This run uses the IHP SG13G2 PDK with a modified .lib file. The gates' delay, capacitance and power values were changed, so the results differ from those of the original IHP SG13G2. The other PDK files (.lef, .gds, wire RC) are unchanged.

===== src/rtl/sap1_datapath.sv =====
// SAP-1 datapath: PC, MAR, IR, A, B, adder/subtractor, 16x8 RAM and a
// single 8-bit bus.  A sequencer outside this block drives the 12-bit
// control word each cycle.  Every asserted load captures the bus value
// present before the rising edge.  HLT freezes the architectural
// registers until reset.  The program port keeps writing RAM while the
// datapath is halted.
//
// Handshake: there is no valid/ready pairing here.  The control word is
// sampled on every rising edge, and its effect is visible on the outputs
// in the following cycle.  prog_we is a plain write strobe with no
// backpressure.
module sap1_datapath #(
   parameter int RAM_INIT_ZERO = 1
) (
   input  logic        clk,
   input  logic        rst_n,
   input  logic [11:0] ctrl,
   input  logic        prog_we,
   input  logic [3:0]  prog_addr,
   input  logic [7:0]  prog_data,
   output logic [3:0]  opcode,
   output logic [7:0]  bus,
   output logic [7:0]  a_out,
   output logic        carry,
   output logic        halted,
   output logic        bus_err
);

   // Control word bit positions
   localparam int C_HLT      = 11;
   localparam int C_PC_INC   = 10;
   localparam int C_PC_EN    = 9;
   localparam int C_MEM_LOAD = 8;
   localparam int C_MEM_EN   = 7;
   localparam int C_IR_LOAD  = 6;
   localparam int C_IR_EN    = 5;
   localparam int C_A_LOAD   = 4;
   localparam int C_A_EN     = 3;
   localparam int C_B_LOAD   = 2;
   localparam int C_ADD_SUB  = 1;
   localparam int C_ADD_EN   = 0;

   localparam logic [7:0] RAM_RESET_VAL = (RAM_INIT_ZERO != 0) ? 8'h00 : 8'hxx;

   logic [3:0] r_pc;
   logic [3:0] r_mar;
   logic [7:0] r_ir;
   logic [7:0] r_a;
   logic [7:0] r_b;
   logic       r_carry;
   logic       r_halted;
   logic       r_bus_err;

   // The RAM has no reset.  Its start-up contents apply only to simulation.
   logic [7:0] r_ram [0:15] = '{default: RAM_RESET_VAL};

   logic [7:0] w_b_operand;
   logic [8:0] w_sum;
   logic [7:0] w_bus;
   logic [2:0] w_en_count;
   logic       w_multi_en;

   // Adder/subtractor.  When subtracting, B is inverted and the carry-in is
   // set, so bit 8 of the sum means "no borrow".
   assign w_b_operand = ctrl[C_ADD_SUB] ? ~r_b : r_b;
   assign w_sum       = {1'b0, r_a} + {1'b0, w_b_operand} + {8'h00, ctrl[C_ADD_SUB]};

   // Count the bus drivers.  More than one driver is a sequencer bug, and it
   // is recorded in the sticky bus_err flag.
   assign w_en_count = {2'b00, ctrl[C_PC_EN]} + {2'b00, ctrl[C_MEM_EN]} +
                       {2'b00, ctrl[C_IR_EN]} + {2'b00, ctrl[C_A_EN]} +
                       {2'b00, ctrl[C_ADD_EN]};
   assign w_multi_en = (w_en_count > 3'd1);

   // Bus mux.  Contention resolves deterministically, with the adder having
   // the highest priority and the PC the lowest.
   always_comb begin
      w_bus = 8'h00;
      if (ctrl[C_ADD_EN])
         w_bus = w_sum[7:0];
      else if (ctrl[C_A_EN])
         w_bus = r_a;
      else if (ctrl[C_IR_EN])
         w_bus = {4'h0, r_ir[3:0]};
      else if (ctrl[C_MEM_EN])
         w_bus = r_ram[r_mar];
      else if (ctrl[C_PC_EN])
         w_bus = {4'h0, r_pc};
   end

   // Architectural registers.  The registers are frozen once halted.  Every
   // asserted load captures the bus value from before the edge.
   always_ff @(posedge clk or negedge rst_n) begin
      if (!rst_n) begin
         r_pc      <= 4'h0;
         r_mar     <= 4'h0;
         r_ir      <= 8'h00;
         r_a       <= 8'h00;
         r_b       <= 8'h00;
         r_carry   <= 1'b0;
         r_halted  <= 1'b0;
         r_bus_err <= 1'b0;
      end else if (!r_halted) begin
         if (ctrl[C_MEM_LOAD]) r_mar <= w_bus[3:0];
         if (ctrl[C_IR_LOAD])  r_ir  <= w_bus;
         if (ctrl[C_A_LOAD])   r_a   <= w_bus;
         if (ctrl[C_B_LOAD])   r_b   <= w_bus;
         if (ctrl[C_PC_INC])   r_pc  <= r_pc + 4'h1;
         if (ctrl[C_A_LOAD] && ctrl[C_ADD_EN])
            r_carry <= w_sum[8];
         if (ctrl[C_HLT])      r_halted  <= 1'b1;
         if (w_multi_en)       r_bus_err <= 1'b1;
      end
   end

   // Program-load port.  It is independent of halt, and it is blocked
   // while reset is held.
   always_ff @(posedge clk) begin
      if (prog_we && rst_n)
         r_ram[prog_addr] <= prog_data;
   end

   assign opcode  = r_ir[7:4];
   assign bus     = w_bus;
   assign a_out   = r_a;
   assign carry   = r_carry;
   assign halted  = r_halted;
   assign bus_err = r_bus_err;

endmodule


===== config.mk =====
export PLATFORM = ihp-sg13g2
export DESIGN_NAME = sap1_datapath
export DESIGN_NICKNAME = d
export VERILOG_FILES = /design/src/rtl/sap1_datapath.sv
export SDC_FILE = /design/constraint.sdc
export NUM_CORES = 1
export LEC_CHECK = 0
export BUFFER_PORTS_ARGS = -buffer_cell sg13g2_buf_2
export CAP_MARGIN = 20
export CORE_MARGIN = 24
export CORE_UTILIZATION = 47
export DETAILED_ROUTE_END_ITERATION = 16
export LIB_FILES = /design/modified/sg13g2_stdcell_typ_1p20V_25C.lib
export PLACE_DENSITY = 0.77
export SYNTH_ARGS = -nofsm -noshare
export SYNTH_HDL_FRONTEND = slang
export SYNTH_SLANG_ARGS = --single-unit

===== constraint.sdc =====
create_clock -name clk -period 2.44 [get_ports clk]
set_clock_uncertainty 0.05 [all_clocks]
set_input_delay 0.488 -clock clk [delete_from_list [all_inputs] [get_ports clk]]
set_output_delay 0.488 -clock clk [all_outputs]
set_load 0.05 [all_outputs]

===== ihp-sg13g2_excerpts/config.mk =====
# Some lines of ihp-sg13g2/config.mk
# A value set with ?= is a default, which the design's own settings replace.
export DONT_USE_CELLS += \
sg13g2_lgcp_1 \
sg13g2_sighold \
sg13g2_slgcp_1 \
sg13g2_dfrbp_2
export CORE_MARGIN ?= 17.5
export PLACE_DENSITY ?= 0.65
export MIN_ROUTING_LAYER    ?= Metal2
export MAX_ROUTING_LAYER    ?= Metal5

===== ihp-sg13g2_excerpts/tech.lef =====
# Some lines of ihp-sg13g2/lef/sg13g2_tech.lef
LAYER Metal1
  TYPE ROUTING ;
  DIRECTION HORIZONTAL ;
  PITCH 0.42 ;
  WIDTH 0.16 ;
END Metal1
LAYER Metal2
  TYPE ROUTING ;
  DIRECTION VERTICAL ;
  PITCH 0.48 ;
  WIDTH 0.20 ;
END Metal2
LAYER Metal3
  TYPE ROUTING ;
  DIRECTION HORIZONTAL ;
  PITCH 0.42 ;
  WIDTH 0.20 ;
END Metal3
LAYER Metal4
  TYPE ROUTING ;
  DIRECTION VERTICAL ;
  PITCH 0.48 ;
  WIDTH 0.20 ;
END Metal4
LAYER Metal5
  TYPE ROUTING ;
  DIRECTION HORIZONTAL ;
  PITCH 0.42 ;
  WIDTH 0.20 ;
END Metal5
# Some lines of ihp-sg13g2/lef/sg13g2_stdcell.lef
SITE CoreSite
  CLASS CORE ;
  SIZE 0.48 BY 3.78 ;
END CoreSite

===== ihp-sg13g2_excerpts/setRC.tcl =====
# Some lines of ihp-sg13g2/setRC.tcl
# Resistance in kohm and capacitance in pF, per um of wire. Final timing uses extracted values instead.
set_layer_rc -layer Metal2 -resistance 2.53519E-03 -capacitance 1.69121E-04
set_layer_rc -layer Metal3 -resistance 1.54329E-03 -capacitance 1.82832E-04
set_layer_rc -layer Metal4 -resistance 6.31424E-04 -capacitance 1.66454E-04
set_layer_rc -layer Metal5 -resistance 6.84051E-04 -capacitance 8.57431E-05
set_wire_rc -signal -resistance 2.07259E-03 -capacitance 1.73072E-04
set_wire_rc -clock -resistance 2.48603E-03 -capacitance 1.44812E-04

===== ihp-sg13g2_excerpts/modified/cells.lib =====
/* Modified .lib (not the original IHP SG13G2 values) */
/* An excerpt, not the whole library; the values are the modified ones that the flow read. It holds,
   for a selection of cell families, the type with the most total area after synthesis (run 1). It
   also covers part of the worst setup path after layout (run 1). Some of that path's arcs have
   their delay table, with only the index points near the path's slews and loads. Where several
   tables fit an arc's edges, the slowest sets its delay; tables that set no delay on this path are
   left out. Further tables are examples, with their first few index points only. Everything else is
   left out. */
/* /design/modified/sg13g2_stdcell_typ_1p20V_25C.lib (modified) */
library (sg13g2_stdcell_typ_1p20V_25C) {
  delay_model : table_lookup;
  capacitive_load_unit (1,pf);
  leakage_power_unit : "1pW";
  time_unit : "1ns";
  voltage_unit : "1V";
  nom_voltage : 1.2;
  power_lut_template (POWER_7x7ds1) {
    variable_1 : input_transition_time;
    variable_2 : total_output_net_capacitance;
  }
  lu_table_template (TIMING_DELAY_7x7ds1) {
    variable_1 : input_net_transition;
    variable_2 : total_output_net_capacitance;
  }
  power_lut_template (passive_POWER_7x1ds1) {
    variable_1 : input_transition_time;
  }
  cell (sg13g2_a21oi_1) {
    area : 9.072;
    cell_leakage_power : 131.649;
    pin (Y) {
      direction : "output";
      function : "!((A1*A2)+B1)";
      max_capacitance : 0.3;
    }
    pin (A1) {
      direction : "input";
      capacitance : 0.00358656;
    }
    pin (A2) {
      direction : "input";
      capacitance : 0.00362889;
    }
    pin (B1) {
      direction : "input";
      capacitance : 0.00342517;
    }
  }
  cell (sg13g2_a221oi_1) {
    area : 14.5152;
    pin (Y) {
      direction : "output";
      function : "!((A1*A2)+(B1*B2)+C1)";
      max_capacitance : 0.3;
      timing () {
        related_pin : "A2";
        timing_sense : negative_unate;
        timing_type : combinational;
        when : "(A1 * B1 * !B2 * !C1)";
        cell_rise (TIMING_DELAY_7x7ds1) {
          index_1 ("0.0186, 0.0966");
          index_2 ("0.001, 0.0234");
          values ( \
            "0.107945, 0.289634", \
            "0.135488, 0.318321" \
          );
        }
      }
    }
    pin (A1) {
      direction : "input";
      capacitance : 0.00353019;
    }
    pin (A2) {
      direction : "input";
      capacitance : 0.00357294;
    }
    pin (B1) {
      direction : "input";
      capacitance : 0.00348019;
    }
    pin (B2) {
      direction : "input";
      capacitance : 0.0035945;
    }
    pin (C1) {
      direction : "input";
      capacitance : 0.00339852;
    }
  }
  cell (sg13g2_and2_1) {
    area : 9.072;
    cell_leakage_power : 121.097;
    pin (X) {
      direction : "output";
      function : "(A*B)";
      max_capacitance : 0.3;
    }
    pin (A) {
      direction : "input";
      capacitance : 0.00277139;
    }
    pin (B) {
      direction : "input";
      capacitance : 0.00276437;
    }
  }
  cell (sg13g2_and4_2) {
    area : 16.3296;
    pin (X) {
      direction : "output";
      function : "(A*B*C*D)";
      max_capacitance : 0.6;
      timing () {
        related_pin : "C";
        timing_sense : positive_unate;
        timing_type : combinational;
        cell_rise (TIMING_DELAY_7x7ds1) {
          index_1 ("0.0186, 0.0966");
          index_2 ("0.001, 0.0468");
          values ( \
            "0.17723, 0.283835", \
            "0.208551, 0.315942" \
          );
        }
      }
    }
    pin (A) {
      direction : "input";
      capacitance : 0.0025873;
    }
    pin (B) {
      direction : "input";
      capacitance : 0.00271691;
    }
    pin (C) {
      direction : "input";
      capacitance : 0.00271453;
    }
    pin (D) {
      direction : "input";
      capacitance : 0.00272184;
    }
  }
  cell (sg13g2_buf_1) {
    area : 7.2576;
    cell_leakage_power : 114.73;
    pin (X) {
      direction : "output";
      function : "A";
      max_capacitance : 0.3;
      internal_power () {
        related_pin : "A";
        rise_power (POWER_7x7ds1) {
          index_1 ("0.0186, 0.0966");
          index_2 ("0.001, 0.0234");
          values ( \
            "0.00291435, 0.00312345", \
            "0.00277596, 0.00294735" \
          );
        }
      }
    }
    pin (A) {
      direction : "input";
      capacitance : 0.00328192;
    }
  }
  cell (sg13g2_buf_2) {
    area : 9.072;
    pin (X) {
      direction : "output";
      function : "A";
      max_capacitance : 0.6;
      timing () {
        related_pin : "A";
        timing_sense : positive_unate;
        timing_type : combinational;
        cell_rise (TIMING_DELAY_7x7ds1) {
          index_1 ("0.0186, 0.0966, 0.174");
          index_2 ("0.001, 0.0468");
          values ( \
            "0.0504615, 0.113582", \
            "0.0841576, 0.148251", \
            "0.10596, 0.171386" \
          );
        }
      }
    }
    pin (A) {
      direction : "input";
      capacitance : 0.00379793;
    }
  }
  cell (sg13g2_dfrbpq_1) {
    area : 48.9888;
    cell_leakage_power : 444.149;
    pin (Q) {
      direction : "output";
      function : "IQ";
      max_capacitance : 0.3;
    }
    pin (CLK) {
      direction : "input";
      capacitance : 0.00265889;
      internal_power () {
        rise_power (passive_POWER_7x1ds1) {
          index_1 ("0.0186, 0.0966, 0.174");
          values ( \
            "0.00695948, 0.00671611, 0.00673275" \
          );
        }
      }
    }
    pin (D) {
      direction : "input";
      capacitance : 0.00136284;
    }
    pin (RESET_B) {
      direction : "input";
      capacitance : 0.00488319;
    }
    ff (IQ,IQN) {
      clear : "RESET_B'";
      clocked_on : "CLK";
      next_state : "D";
    }
  }
  cell (sg13g2_dfrbpq_2) {
    area : 50.8032;
    pin (Q) {
      direction : "output";
      function : "IQ";
      max_capacitance : 0.6;
      timing () {
        related_pin : "CLK";
        timing_sense : non_unate;
        timing_type : rising_edge;
        cell_rise (TIMING_DELAY_7x7ds1) {
          index_1 ("0.0186, 0.0966");
          index_2 ("0.001, 0.0468, 0.078");
          values ( \
            "0.182552, 0.260777, 0.308256", \
            "0.223481, 0.301696, 0.349139" \
          );
        }
      }
    }
    pin (CLK) {
      direction : "input";
      capacitance : 0.0026679;
    }
    pin (D) {
      direction : "input";
      capacitance : 0.00136635;
    }
    pin (RESET_B) {
      direction : "input";
      capacitance : 0.00492549;
    }
    ff (IQ,IQN) {
      clear : "RESET_B'";
      clocked_on : "CLK";
      next_state : "D";
    }
  }
  cell (sg13g2_inv_1) {
    area : 5.4432;
    cell_leakage_power : 91.9847;
    pin (Y) {
      direction : "output";
      function : "!(A)";
      max_capacitance : 0.3;
      timing () {
        related_pin : "A";
        timing_sense : negative_unate;
        timing_type : combinational;
        cell_rise (TIMING_DELAY_7x7ds1) {
          index_1 ("0.0186, 0.0966, 0.174");
          index_2 ("0.001, 0.0234");
          values ( \
            "0.0197421, 0.081501", \
            "0.0382401, 0.122284", \
            "0.0474809, 0.154589" \
          );
        }
      }
    }
    pin (A) {
      direction : "input";
      capacitance : 0.00295347;
    }
  }
  cell (sg13g2_mux2_1) {
    area : 18.144;
    cell_leakage_power : 253.729;
    pin (X) {
      direction : "output";
      function : "(!S*A0)+(S*A1)";
      max_capacitance : 0.3;
      timing () {
        related_pin : "A0";
        timing_sense : positive_unate;
        timing_type : combinational;
        cell_rise (TIMING_DELAY_7x7ds1) {
          index_1 ("0.0186, 0.0966, 0.174");
          index_2 ("0.001, 0.0234");
          values ( \
            "0.0489904, 0.092782", \
            "0.0710123, 0.11501", \
            "0.0859981, 0.13055" \
          );
        }
      }
      internal_power () {
        related_pin : "S";
        rise_power (POWER_7x7ds1) {
          index_1 ("0.0186, 0.0966");
          index_2 ("0.001, 0.0234");
          values ( \
            "0.00517376, 0.0053907", \
            "0.0051217, 0.00532764" \
          );
        }
      }
    }
    pin (A0) {
      direction : "input";
      capacitance : 0.00289177;
    }
    pin (A1) {
      direction : "input";
      capacitance : 0.00299999;
    }
    pin (S) {
      direction : "input";
      capacitance : 0.00525232;
    }
  }
  cell (sg13g2_nand2_1) {
    area : 7.2576;
    cell_leakage_power : 86.1203;
    pin (Y) {
      direction : "output";
      function : "!(A*B)";
      max_capacitance : 0.3;
    }
    pin (A) {
      direction : "input";
      capacitance : 0.00383829;
    }
    pin (B) {
      direction : "input";
      capacitance : 0.0039609;
    }
  }
  cell (sg13g2_nand3b_1) {
    area : 12.7008;
    pin (Y) {
      direction : "output";
      function : "!(!A_N*B*C)";
      max_capacitance : 0.3;
      timing () {
        related_pin : "C";
        timing_sense : negative_unate;
        timing_type : combinational;
        cell_fall (TIMING_DELAY_7x7ds1) {
          index_1 ("0.0186, 0.0966");
          index_2 ("0.001, 0.0234");
          values ( \
            "0.0524042, 0.170791", \
            "0.0741429, 0.197447" \
          );
        }
      }
    }
    pin (A_N) {
      direction : "input";
      capacitance : 0.002956;
    }
    pin (B) {
      direction : "input";
      capacitance : 0.00395421;
    }
    pin (C) {
      direction : "input";
      capacitance : 0.00397649;
    }
  }
  cell (sg13g2_nor2_1) {
    area : 7.2576;
    cell_leakage_power : 90.3866;
    pin (Y) {
      direction : "output";
      function : "!(A+B)";
      max_capacitance : 0.3;
      timing () {
        related_pin : "A";
        timing_sense : negative_unate;
        timing_type : combinational;
        cell_rise (TIMING_DELAY_7x7ds1) {
          index_1 ("0.0186, 0.0966");
          index_2 ("0.001, 0.0234");
          values ( \
            "0.0276856, 0.114125", \
            "0.043303, 0.134666" \
          );
        }
      }
    }
    pin (A) {
      direction : "input";
      capacitance : 0.0044698;
    }
    pin (B) {
      direction : "input";
      capacitance : 0.00429102;
    }
  }
  cell (sg13g2_o21ai_1) {
    area : 9.072;
    cell_leakage_power : 98.7792;
    pin (Y) {
      direction : "output";
      function : "!((A1+A2)*B1)";
      max_capacitance : 0.3;
      timing () {
        related_pin : "A2";
        timing_sense : negative_unate;
        timing_type : combinational;
        cell_rise (TIMING_DELAY_7x7ds1) {
          index_1 ("0.0186, 0.0966, 0.174");
          index_2 ("0.001, 0.0234");
          values ( \
            "0.0497112, 0.183909", \
            "0.0747128, 0.214193", \
            "0.0922607, 0.243776" \
          );
        }
      }
    }
    pin (A1) {
      direction : "input";
      capacitance : 0.00448416;
    }
    pin (A2) {
      direction : "input";
      capacitance : 0.004443;
    }
    pin (B1) {
      direction : "input";
      capacitance : 0.00426881;
    }
  }
  cell (sg13g2_or2_1) {
    area : 9.072;
    cell_leakage_power : 103.406;
    pin (X) {
      direction : "output";
      function : "(A+B)";
      max_capacitance : 0.3;
    }
    pin (A) {
      direction : "input";
      capacitance : 0.0033575;
    }
    pin (B) {
      direction : "input";
      capacitance : 0.00312408;
    }
  }
  cell (sg13g2_or4_2) {
    area : 16.3296;
    pin (X) {
      direction : "output";
      function : "(A+B+C+D)";
      max_capacitance : 0.6;
      timing () {
        related_pin : "D";
        timing_sense : positive_unate;
        timing_type : combinational;
        cell_rise (TIMING_DELAY_7x7ds1) {
          index_1 ("0.0186, 0.0966");
          index_2 ("0.001, 0.0468");
          values ( \
            "0.0610982, 0.126949", \
            "0.0986941, 0.165624" \
          );
        }
      }
    }
    pin (A) {
      direction : "input";
      capacitance : 0.00349237;
    }
    pin (B) {
      direction : "input";
      capacitance : 0.00339338;
    }
    pin (C) {
      direction : "input";
      capacitance : 0.00335036;
    }
    pin (D) {
      direction : "input";
      capacitance : 0.00323416;
    }
  }
  cell (sg13g2_tiehi) {
    area : 7.2576;
    cell_leakage_power : 51.0982;
    pin (L_HI) {
      direction : "output";
      function : "1";
    }
  }
  cell (sg13g2_xnor2_1) {
    area : 14.5152;
    cell_leakage_power : 183.081;
    pin (Y) {
      direction : "output";
      function : "!(A^B)";
      max_capacitance : 0.3;
      timing () {
        related_pin : "A";
        timing_sense : non_unate;
        timing_type : combinational;
        cell_rise (TIMING_DELAY_7x7ds1) {
          index_1 ("0.0186, 0.0966");
          index_2 ("0.001, 0.0234, 0.039");
          values ( \
            "0.0331816, 0.113713, 0.168572", \
            "0.0499821, 0.133336, 0.188416" \
          );
        }
      }
    }
    pin (A) {
      direction : "input";
      capacitance : 0.00803916;
    }
    pin (B) {
      direction : "input";
      capacitance : 0.00727628;
    }
  }
}

The following results are with the modified .lib, not the original.
# Word-level counts from Yosys, hierarchy flattened
# Memories as Yosys holds them, arrays and structs flattened.
# Index checks and enable logic that the tools add are counted.
dict set report classes {
  n_lt_le_gt_ge 1
  n_bitwise 2
  reduce_logical 9
  add_sub_neg 7
  n_mux 10
}
# operator n
set op_table {}
lappend op_table {{8-bit 2-to-1 mux} 5}
lappend op_table {{2-bit AND reduction} 7}
lappend op_table {{8-bit by 8-bit adder with 9-bit output} 1}
lappend op_table {{9-bit by 1-bit adder with 9-bit output} 1}
lappend op_table {{8-bit NOT} 1}
lappend op_table {{3-bit by 1-bit adder with 3-bit output} 2}
lappend op_table {{4-bit by 1-bit adder with 4-bit output, second input constant} 1}
lappend op_table {{1-bit 2-to-1 mux} 4}
lappend op_table {{4-bit 2-to-1 mux} 1}
lappend op_table {{2-bit by 1-bit adder with 3-bit output} 1}
lappend op_table {{3-bit by 1-bit greater-than comparator with 1-bit output, second input constant} 1}
lappend op_table {{1-bit by 1-bit adder with 2-bit output} 1}
lappend op_table {{1-bit logical AND} 2}
lappend op_table {{1-bit NOT} 1}
dict set report totals {
  memories 1
  register_bits 35
  mem_bits_rw 128
  elab_cells 38
  out_inout_bits 23
  inputBits 27
}
# memory depth word_bits read_ports rd_clocked_by_memory_dff write_ports line_no
set memory_table {}
lappend memory_table {r_ram 16 8 1 0 1 55} ;# logic [7:0] r_ram [0:15] = '{default: RAM_RESET_VAL};

# Logic depth before layout (Yosys ltp)
# Gate-level depths: netlist (run 1).
dict set report logic_depth {
  word_depth 6
  depth_mapped 12
  depth_no_buf 9
}

# Worst setup path before layout (run 1)
# OpenSTA, ideal clock, no wires.
dict set report synth_path {
  path_kind {register -> output}
  start {register r_a[0] (netlist: a_out[0])}
  end {output bus[7]}
  setup_slack_ns -0.074
  stages_incl_launch_ff 13
  t_arrival_ns 1.976
  path_buffers 3
  required_time_ns 1.902
  cell_sequence {dfrbpq_1 > buf_16 > nand2b_2 > a21oi_1 > a221oi_1 > buf_2 > or3_2 > and4_1 > buf_2 > o21ai_1 > nor3_1 > nor4_2 > nand3b_1}
}
dict set report synth_between {
  elab_chain_cells 3
}
# element line_no
set synth_rtl {}
lappend synth_rtl {{start: declaration} 48} ;# logic [7:0] r_a;
lappend synth_rtl {{start signal: assignment} 106} ;# if (ctrl[C_A_LOAD]) r_a <= w_bus;
lappend synth_rtl {{8-bit by 8-bit adder with 9-bit output} 66} ;# assign w_sum = {1'b0, r_a} + {1'b0, w_b_operand} + {8'h00, ctrl[C_ADD_SUB]};
lappend synth_rtl {{9-bit by 1-bit adder with 9-bit output} 66}
lappend synth_rtl {{8-bit 2-to-1 mux} 79} ;# if (ctrl[C_ADD_EN])
lappend synth_rtl {{end: declaration} 22} ;# output logic [7:0] bus,
# Every way passes these cells.

# Final worst setup path (run 1)
dict set report layout_path {
  start {register r_a[1] (netlist: a_out[1])}
  end {output bus[7]}
}
# Same word-level chain as after synthesis.

# Cells and area after synthesis (run 1), for the excerpt's cell types
# cell n area_um2
set synth_cell_usage {}
lappend synth_cell_usage {dfrbpq_1 163 7985.2}
lappend synth_cell_usage {mux2_1 135 2449.4}
lappend synth_cell_usage {buf_1 47 341.1}
lappend synth_cell_usage {o21ai_1 37 335.7}
lappend synth_cell_usage {nand2_1 42 304.8}
lappend synth_cell_usage {nor2_1 29 210.5}
lappend synth_cell_usage {xnor2_1 14 203.2}
lappend synth_cell_usage {a21oi_1 19 172.4}
lappend synth_cell_usage {a221oi_1 11 159.7}
lappend synth_cell_usage {inv_1 16 87.1}
lappend synth_cell_usage {buf_2 8 72.6}
lappend synth_cell_usage {or2_1 7 63.5}
lappend synth_cell_usage {and2_1 5 45.4}
lappend synth_cell_usage {nand3b_1 2 25.4}
lappend synth_cell_usage {or4_2 1 16.3}
lappend synth_cell_usage {tiehi 1 7.3}
lappend synth_cell_usage {{types not in the excerpt (19)} 127 2541.8}
lappend synth_cell_usage {{all cells} 664 15021.2}

# Cell delays on the worst setup path of the routed design (run 1)
# With extracted wires. A load is pins plus wire; the timer also models wire resistance, so a delay can differ from the table's value at that load.
dict set report layout_launch {
  path_kind {register -> output}
  launch_clock_arrival_ns 0.3777
}
# cell arc edge_in_out input_wire_delay_ns input_transition_ns fanout load_pF cell_delay_ns t_out_ns
set layout_path_arcs {}
lappend layout_path_arcs {dfrbpq_2 {CLK -> Q} {rise -> rise} 0.0000 0.0246 7 0.0310 0.2367 0.6144}
lappend layout_path_arcs {buf_2 {A -> X} {rise -> rise} 0.0002 0.0803 3 0.0181 0.1009 0.7156}
lappend layout_path_arcs {a21oi_2 {A1 -> Y} {rise -> fall} 0.0002 0.0438 1 0.0047 0.0485 0.7643}
lappend layout_path_arcs {a221oi_1 {A2 -> Y} {fall -> rise} 0.0000 0.0548 1 0.0053 0.1558 0.9202}
lappend layout_path_arcs {buf_2 {A -> X} {rise -> rise} 0.0000 0.1217 4 0.0205 0.1186 1.0388}
lappend layout_path_arcs {or4_2 {D -> X} {rise -> rise} 0.0004 0.0490 2 0.0099 0.0886 1.1277}
lappend layout_path_arcs {and4_2 {C -> X} {rise -> rise} 0.0001 0.0376 6 0.0344 0.2624 1.3902}
lappend layout_path_arcs {a21o_1 {B1 -> X} {rise -> rise} 0.0004 0.1126 2 0.0158 0.1240 1.5145}
lappend layout_path_arcs {a21oi_2 {A1 -> Y} {rise -> fall} 0.0003 0.0706 3 0.0203 0.0906 1.6054}
lappend layout_path_arcs {o21ai_1 {A2 -> Y} {fall -> rise} 0.0003 0.0738 1 0.0059 0.0976 1.7033}
lappend layout_path_arcs {nand3b_1 {C -> Y} {rise -> fall} 0.0001 0.0833 1 0.0073 0.1049 1.8082}
lappend layout_path_arcs {buf_4 {A -> X} {fall -> fall} 0.0001 0.0832 1 0.0530 0.1163 1.9246}
dict set report layout_path_end {
  t_arrival_ns 1.9256
  required_time_ns 1.9020
  setup_slack_ns -0.0236
}

The following results are with the modified .lib, not the original.
==> results.md, run 1 <==
- Status: finished with violations
- Failing checks: fanout limit, setup timing
- Final count of hold timing violations: 0
- Setup violations, final: 1
- Crit-path max FO: 7
- Worst reg2reg startpoint: a_out[1]
- Critical Path RT: 1900 ps
- CP arrival: 1930 ps
- Post-synth top area cell: dfrbpq_1
- Boundary pin count: 50
- Crit path time final: between 2000 and 2500 ps
- Synthesized area: 15,020 µm²
- Hold Path Origin: prog_data[1]
- Gr ovfl total: 0
- Worst Setup End Kind: output pin
- Synth cell types: 35
- Worst hold path type: in -> reg
- Max clock buf depth: 3
- Syn. warnings: 1
- Top cells by area, synth: dfrbpq_1, mux2_1, mux4_1
- RePlAce Congestion: 0.5137
- Starting Density: 0.4838
- Initial antenna violation count: 0
- Die Area: approximately 50,000 µm²
- PwrDens: 320.9 nW/µm²
- Leak: 856.1 nW
- P_sw: 0.001757 W
- Placed Cells: around 850
- Storage element area: ~8000 µm²
- Via count: 5,578
- Internal power component: 0.004004 W
- CP Class: reg -> out
- RSZ-0062 raised after global routing: true
- Total of max-cap violations: 0
- Antenna Cells: 0
- Buf+Inv Stages, Crit Path: 3
- Routed wire length: ~27,000 µm
- Final critical-path setup slack: -23.55 ps
- Final #Nets: 935
- Clock share of power: 0.351
- Slew margin rel.: 0.7898
- Fill cells: 1,528
- Top Family by Delay on Critical Path: compound AO/OA/AOI/OAI gates
- Total CTS buffers: 49
- Seq pwr share: 0.496
- P&R area growth vs syn: 19.53%
- CTS clk-pin slew, worst paths: 20 ps
- Vias in the first global route: 5,912
- Clock Latency Late Sink: 380 ps
- Dpl ws: -33.95 ps
- Core area: 31,050 µm²
- F_max: 405.9 MHz
- Syn_area_per_cell: 22.62 µm²
- Die width: 226.8 µm
- Largest net degree at the start of global routing: 17
- Post-DP HPWL: 19,800 µm
- R2r setup slk: 720 ps
- # hold bufs at CTS: 0
- Sink Count: 163
- Post-Syn Instances: 664
- CTS tree: done
- Most frequent cell after synthesis: dfrbpq_1
- Post-synth top cells: dfrbpq_1, mux2_1, buf_1, nand2_1, mux4_1
- Multi-input gate area: 6354 µm²
- Fraction of layout cells with a size suffix above 1: 0.1372
- Period Utilization, post-route: 1.010
- DR WL/cell: roughly 30 µm
- First-pass GRT wire length: 42,120 µm
- Reg2reg end: r_b[6]
- Drt first pass iters: 4
- Tap cells: 0
- H-tree Lvls: 5
- Hold path cells: 2
- Seq/Total Area, Yosys: 0.5316
- Die height: 226.8 µm
- Detailed-route DRC error count: 0
- Max IR drop VDD: 4.533 mV
- Vias per cell: roughly 6.1
- PortBufs: 49
- Critical Path Max Stage Delay: 260 ps
- Post-DRT Antenna Nets: 0
- CP cell instances: buf_2 > a21oi_2 > a221oi_1 > buf_2 > or4_2 > and4_2 > a21o_1 > a21oi_2 > o21ai_1 > nand3b_1 > buf_4
- Slew Viols, Final: 0
- Top FF cell, synth: dfrbpq_1
- DRT iter0 DRCs: 358
- FP Rows: 46
- Count of state elements after synthesis: 163
- Clock root buffer: buf_8
- Worst-Margin Slew: 527.1 ps
- Yosys top cell area share: 0.5316
- WHS Endpoint: r_ram[0][1]
- Startpoint types: register
- Comb pwr share: 0.153
- Final Non-Filler Cells: between 900 and 1,000
- Max-fanout violation count: 1
- Path depth of the worst reg2reg path: 10
- Worst path slowest cell: and4_2
- Sw Share: 0.3049
- Total GRT Usage: 0.07201
[repair_timing]
| action | in CTS | in global routing |
|---|---|---|
| setup buffers | 4 | 4 |
| setup endpoints to repair | 3 | 6 |
| pin swaps | 6 | 4 |
| gates resized for setup | 7 | 4 |
[cell usage in the layout (no fill, tap or decap), drive strengths merged, types with 5 or more instances in the layout]
master | synthesis | final
xnor2 | 14 | 14
mux4 | 39 | 39
o21ai | 37 | 37
or2 | 7 | 7
buf | 62 | 177
dfrbpq | 163 | 163
a22oi | 5 | 5
a21oi | 20 | 20
tiehi | 1 | 128
and2 | 5 | 5
nor2b | 10 | 10
nor3 | 19 | 19
nor2 | 29 | 29
nand3 | 6 | 6
mux2 | 135 | 135
nand2 | 42 | 42
a221oi | 11 | 11
inv | 16 | 21
xor2 | 7 | 7
nand4 | 6 | 6
nand2b | 16 | 16
[registers in the layout, summed over array words and instances (netlist names)]
signal,flops
r_pc,4
a_out,8
r_mar,4
halted,1
r_b,8
carry,1
r_ram,128
r_ir,8
bus_err,1
[power by group through the flow]
stage / registers [W] / clock network, W / logic (W)
3_3_place_gp: 0.00286 / 0 / 0.000837
2_1_floorplan: 0.00282 / 0 / 0.000654
5_1_grt: 0.00290 / 0.00217 / 0.000973
6_report: 0.00286 / 0.00202 / 0.000881
3_5_place_dp: 0.00287 / 0 / 0.000855
4_1_cts: 0.00286 / 0.00204 / 0.000875
[final cells by class]
class | instances | share of cell area
tie | 128 | 0.05174
timing repair buffer | 128 | 0.05901
sequential | 163 | 0.4452
clock inverter | 5 | 0.001516
multi-input combinational | 422 | 0.3539
clock buffer | 49 | 0.08377
inverter | 16 | 0.004850
[worst reg2reg max path, stage delays in order, from the launching register on]
cell and delay (ps):
dfrbpq_2 240, buf_2 100, a21oi_2 50, a221oi_1 160, buf_2 120, or4_2 90
and4_2 260, a221oi_1 110, a221oi_1 200, buf_1 150, o21ai_1 60
[kinds of logic (layout without fill, tap and decap cells)]
| logic type | after synthesis | in the layout | share of synthesized area |
|---|---|---|---|
| compound gates | 76 | 76 | 0.05156 |
| other cells | 1 | 128 | 0.0004832 |
| buf+inv | 78 | 198 | 0.04602 |
| flops | 163 | 163 | 0.5316 |
| simple gates | 151 | 151 | 0.08806 |
| xor+xnor | 21 | 21 | 0.02029 |
| mux | 174 | 174 | 0.2620 |
[per-layer routing]
layer	routed length (µm)	vias up	track usage
Metal1	-	2911	-
Metal2	14370	2553	0.1778
Metal3	12020	107	0.1158
Metal4	922	7	0.0008517
Metal5	85	-	0
[per-stage QoR]
step	cell area (µm²)	hold slack, ps	setup TNS, ps	power, W	utilization
floorplan	15950	211.5	0	0.003474	-
global placement	16340	222.1	0	0.003699	0.5262
detailed placement	16340	235.9	-33.95	0.003729	0.5262
CTS	17920	202.7	-19.04	0.005778	0.5773
global route	17960	172.0	-581.3	0.006045	0.5783
finish	17960	222.5	-23.55	0.005762	0.5783
[worst max-delay path by stage]
stage / endpoint / depth (start not counted) / slack, ps / startpoint
after floorplan: bus[7] / 11 / 10 / ctrl[1]
after global placement: bus[7] / 11 / 5 / ctrl[1]
after detailed placement: bus[7] / 11 / -30 / ctrl[1]
after CTS: bus[7] / 12 / -20 / a_out[1]
after global routing: bus[7] / 12 / -220 / a_out[1]
final: bus[7] / 11 / -20 / a_out[1]
No activity file was read; power rests on OpenSTA's default activity.
==> run 2, diff against run 1 <==
Settings changed: RECOVER_POWER set to 50.
The following results are with the modified .lib, not the original.
==> results.md, run 2 (synthesis gave the netlist of run 1 again) <==
- PortBufs: 49 (unchanged)
- RePlAce Congestion: 0.5137 (unchanged)
- F_max: 405.7 MHz (was 405.9 MHz)
- Die width: 226.8 µm (unchanged)
- Final #Nets: 935 (unchanged)
- Total CTS buffers: 49 (unchanged)
- Critical Path RT: 1900 ps (about the same)
- Post-DRT Antenna Nets: 0 (unchanged)
- CP cell instances: buf_2 > a21oi_2 > a221oi_1 > buf_2 > or4_2 > and4_2 > a21o_1 > a21oi_2 > o21ai_1 > nand3b_1 > buf_4 (unchanged)
- Drt first pass iters: 4 (unchanged)
- Failing checks: fanout limit, setup timing (unchanged)
- Placed Area: 16,340 µm² (unchanged)
- DRT iter0 DRCs: 358 (unchanged)
- Worst Setup End Kind: output pin (unchanged)
- Hold path cells: 2 (unchanged)
- CTS tree: done (unchanged)
- Seq pwr share: 0.496 (about the same)
- Max-fanout violation count: 1 (unchanged)
- Die Area: 51,430 µm² (unchanged)
- Status: finished with violations (unchanged)
- Final critical-path setup slack: -24.74 ps (was -23.55 ps)
- Metal4 wire length: 922 µm (unchanged)
- Most frequent cells in the layout: dfrbpq_1, mux2_1, tiehi (unchanged)
- Internal power component: 0.004004 W (about the same)
- PwrDens: 321.0 nW/µm² (was 320.9 nW/µm²)
- H-tree Lvls: 5 (unchanged)
- Initial antenna violation count: 0 (unchanged)
- Die height: 226.8 µm (unchanged)
- CTS clk-pin slew, worst paths: 20 ps (about the same)
- Worst-Margin Slew: 527.1 ps (unchanged)
- Total GRT Usage: 0.07201 (unchanged)
- P&R area growth vs syn: 19.51% (was 19.53%)
- Largest register by flop count: r_ram (unchanged)
- Worst hold path type: in -> reg (unchanged)
- RSZ-0062 raised after global routing: true (unchanged)
- Period Utilization, post-route: 1.010 (about the same)
- Post-DP HPWL: 19,800 µm (unchanged)
- Worst path slowest cell: and4_2 (unchanged)
- Startpoint types: register (unchanged)
- Gr ovfl total: 0 (unchanged)
- P_sw: 0.001757 W (about the same)
- First-pass GRT wire length: 42,120 µm (unchanged)
- Hold Path Origin: prog_data[1] (unchanged)
- Starting Density: 0.4838 (unchanged)
- Routed wire length: 27,400 µm (about the same)
- Setup violations, final: 1 (unchanged)
- Total of max-cap violations: 0 (unchanged)
- Tap cells: 0 (unchanged)
- Comb pwr share: 0.153 (about the same)
- Post-layout util: 0.5782 (was 0.5783)
- Commonest non-fill, non-tap cell in the layout: dfrbpq_1 (unchanged)
- Largest net degree at the start of global routing: 17 (unchanged)
- Clock Latency Late Sink: 380 ps (about the same)
- Max IR drop VDD: 4.534 mV (was 4.533 mV)
- Final hold slack: 222.5 ps (unchanged)
- Max clock buf depth: 3 (unchanged)
- Core area: 31,050 µm² (unchanged)
- CP Class: reg -> out (unchanged)
- Metal2 Wirelength: 14,360 µm (was 14,370 µm)
- Final instance area: 17,950 µm² (was 17,960 µm²)
- Antenna Cells: 0 (unchanged)
- Path depth of the worst reg2reg path: 10 (unchanged)
- Critical Path Max Stage Delay: 260 ps (about the same)
- Clock root buffer: buf_8 (unchanged)
- FP Rows: 46 (unchanged)
- Slew Viols, Final: 0 (unchanged)
- Crit-path max FO: 7 (unchanged)
- Clock share of power: 0.351 (about the same)
- Fraction of layout cells with a size suffix above 1: 0.1350 (was 0.1372)
- Critical path startpoint: a_out[1] (unchanged)
- Slew margin rel.: 0.7898 (unchanged)
- Crit path time final: 2465 ps (was 2464 ps)
- Sink Count: 163 (unchanged)
- Vias in the first global route: 5,912 (unchanged)
- Via count: 5,581 (was 5,578)
- Leak: 855.9 nW (was 856.1 nW)
- Detailed-route DRC error count: 0 (unchanged)
- Max reg flops: 128 (unchanged)
- DR WL/cell: 30.08 µm (about the same)
- Sw Share: 0.3049 (about the same)
- Worst reg2reg startpoint: a_out[1] (unchanged)
- Boundary pin count: 50 (unchanged)
- Metal3 WL: 12,030 µm (was 12,020 µm)
- CP arrival: 1930 ps (about the same)
- Final count of hold timing violations: 0 (unchanged)
- Vias per cell: 6.126 (was 6.123)
## run 2: layout make-up
cell class,instances,area (µm²)
tie,128,929.0
inverter,16,87.09
clock inverter,5,27.22
sequential,163,7994
fill,1530,13100
multi-input combinational,422,6354
timing repair buffer,128,1056
clock buffer,49,1504
## run 2: path summary, 6_finish.rpt
check                           slack [ps]      endpoint
worst max-delay path                   -20        bus[7]
worst min-delay path                   220   r_ram[0][1]
worst max register to register         720        r_b[6]
worst min register to register         240  r_ram[13][2]
max in group asynchronous             1090       r_ir[5]
min in group asynchronous              540       bus_err
## run 2: critical path, delay by kind of cell, from the launching register on
kind / cells / cell delay [ps]
simple gates: 3 / 460
buf+inv: 3 / 340
flops: 1 / 240
compound gates: 5 / 520
## run 2: repair_timing
item,CTS,global route
pin swaps,6,4
hold buffers,0,0
resized for setup,7,4
setup endpoints to repair,3,6
cloned,0,0
setup buffers,4,4
## run 2: routing by layer
layer | vias to the layer above | track usage | share of wire
Metal4 | 7 | 0.0008517 | 0.034
Metal5 | - | 0 | 0.0031
Metal3 | 107 | 0.1158 | 0.44
Metal1 | 2911 | - | -
Metal2 | 2556 | 0.1778 | 0.52
## run 2: metrics by stage
stage | total power [W] | cells | worst slack [ps] | TNS, ps
CTS | 0.005778 | 909 | -19.04 | -19.04
floorplan | 0.003474 | 791 | 13.06 | 0
global placement | 0.003699 | 851 | 5.404 | 0
detailed placement | 0.003729 | 851 | -33.95 | -33.95
global route | 0.006045 | 911 | -215.1 | -581.3
finish | 0.005762 | 911 | -24.74 | -24.74
## run 2: power groups by stage
stage / clock [W] / combinational (W) / sequential (W)
floorplan: 0 / 0.000654 / 0.00282
global placement: 0 / 0.000837 / 0.00286
detailed placement: 0 / 0.000855 / 0.00287
CTS: 0.00204 / 0.000875 / 0.00286
global route: 0.00217 / 0.000973 / 0.00290
finish: 0.00202 / 0.000881 / 0.00286
==> run 3, diff against run 2 <==
Clock period 2.44 ns to 2.8 ns, I/O delays scaled along.
The following results are with the modified .lib, not the original.
==> results.md, run 3 (synthesis gave the netlist of run 1 again) <==
- Drt first pass iters: 4 (unchanged)
- Die height: 226.8 µm (unchanged)
- Max clock buf depth: 3 (unchanged)
- # hold bufs at CTS: 0 (unchanged)
- Crit path time final: 2687 ps
- Slew margin rel.: 0.7665 (was 0.7898)
- Via count: 5,590 (was 5,581)
- CTS clk-pin slew, worst paths: 20 ps (about the same)
- Total Neg Setup Slack: 0 ps (was -24.74 ps)
- Setup violations, final: 0 (was 1)
- Startpoint types: register (unchanged)
- Leak: 858.0 nW (was 855.9 nW)
- Initial antenna violation count: 0 (unchanged)
- Detailed-route DRC error count: 0 (unchanged)
- Most frequent cells in the layout: dfrbpq_1, mux2_1, tiehi (unchanged)
- Largest net degree at the start of global routing: 17 (unchanged)
- Vias per cell: 6.218 (was 6.126)
- Period Utilization, post-route: 0.9597
- Placed Cells: 845 (was 851)
- Max-fanout violation count: 1 (unchanged)
- Clock Latency Late Sink: 390 ps (was 380 ps)
- PortBufs: 49 (unchanged)
- Final #Nets: 925 (was 935)
- H-tree Lvls: 5 (unchanged)
- Status: finished with violations (unchanged)
- Final count of hold timing violations: 0 (unchanged)
- Routed wire length: 27,460 µm (was 27,400 µm)
- Largest register by flop count: r_ram (unchanged)
- CP Class: reg -> out (unchanged)
- Total GRT Usage: 0.07171 (was 0.07201)
- Core area: 31,050 µm² (unchanged)
- Post-DP HPWL: 19,620 µm (was 19,800 µm)
- Post-DRT Antenna Nets: 0 (unchanged)
- Failing checks: fanout limit (was fanout limit, setup timing)
- Commonest non-fill, non-tap cell in the layout: dfrbpq_1 (unchanged)
- Worst-Margin Slew: 585.6 ps (was 527.1 ps)
- Antenna Cells: 0 (unchanged)
- RSZ-0062 raised after global routing: false (was true)
- Slew Viols, Final: 0 (unchanged)
- Final Non-Filler Cells: 899 (was 911)
- DRT iter0 DRCs: 321 (was 358)
- Gr ovfl total: 0 (unchanged)
- Die width: 226.8 µm (unchanged)
- Clock root buffer: buf_8 (unchanged)
- Max IR drop VDD: 5.920 mV (was 4.534 mV)
- FP Rows: 46 (unchanged)
- Die Area: 51,430 µm² (unchanged)
- Worst Setup End Kind: output pin (unchanged)
- P&R area growth vs syn: 18.61% (was 19.51%)
- Sink Count: 163 (unchanged)
- First-pass GRT wire length: 41,720 µm (was 42,120 µm)
- Vias in the first global route: 5,755 (was 5,912)
- RePlAce Congestion: 0.5106 (was 0.5137)
- Boundary pin count: 50 (unchanged)
- CTS tree: done (unchanged)
- DR WL/cell: 30.55 µm (was 30.08 µm)
- Total CTS buffers: 49 (unchanged)
- Worst hold path type: reg -> reg (was in -> reg)
- CP arrival: 2080 ps (was 1930 ps)
- Fraction of layout cells with a size suffix above 1: 0.1246 (was 0.1350)
- Max reg flops: 128 (unchanged)
- Starting Density: 0.4838 (unchanged)
- Tap cells: 0 (unchanged)
- PwrDens: 281.1 nW/µm² (was 321.0 nW/µm²)
- F_max: 372.1 MHz
- Critical Path RT: 2190 ps (was 1900 ps)
- Total of max-cap violations: 0 (unchanged)
- Crit-path max FO: 6 (was 7)
-- run 3: worst paths after layout --
check                      slack (ps)      end     from  depth (start not counted)
setup / recovery                  110   bus[7]   r_b[0]                         11
hold / removal                    240  r_pc[3]  r_pc[3]                          1
setup reg to reg                 1000  r_ir[6]   r_b[0]                         10
hold reg to reg                   240  r_pc[3]  r_pc[3]                          1
max in group asynchronous        1360   r_b[2]    rst_n                          5
min in group asynchronous         600  r_pc[2]    rst_n                          2
-- run 3: final cells by class --
class                      count  area [µm²]
clock inverter                 3       16.33
multi-input combinational    422        6341
inverter                      16       87.09
sequential                   163        7987
timing repair buffer         118       952.6
clock buffer                  49        1504
fill                        1541       13230
tie                          128       929.0
-- run 3: critical path, stage by stage (launching register included) --
cell      delay, ps
dfrbpq_2        230
buf_2           120
a21o_1          110
a21oi_1          90
nor4_2          160
or4_2           140
and4_2          270
a21o_2          120
a21oi_2         110
o21ai_1         110
nand3b_1        100
buf_2           140
-- run 3: routing by layer --
| metal | routed length [µm] | GRT usage |
|---|---|---|
| Metal5 | 6 | 0 |
| Metal4 | 524 | 0.0009369 |
| Metal3 | 12040 | 0.1128 |
| Metal2 | 14890 | 0.1803 |
-- run 3: through the flow --
step / hold WS (ps) / cell area, µm² / util / setup WS (ps) / total power, W
floorplan: 211.5 / 15940 / - / 197.7 / 0.003025
global placement: 227.6 / 16280 / 0.5242 / 143.1 / 0.003218
detailed placement: 236.1 / 16280 / 0.5242 / 76.11 / 0.003245
CTS: 244.8 / 17820 / 0.5738 / 34.96 / 0.005018
global route: 250.2 / 17820 / 0.5739 / 3.165 / 0.005231
finish: 240.8 / 17820 / 0.5739 / 112.8 / 0.005009
-- run 3: report_power, final --
| group | internal [W] | total, W | switching (W) |
|---|---|---|---|
| logic | 0.000290 | 0.000749 | 0.000460 |
| clock network | 0.000870 | 0.00177 | 0.000896 |
| registers | 0.00232 | 0.00249 | 0.000174 |
-- run 3: what timing repair did --
action | 4_1_cts | 5_1_grt
cloned | 0 | 0
pin swaps | 2 | 1
endpoints found under the setup margin | 1 | 1
resized for setup | 2 | 3
setup buffers | 2 | 0
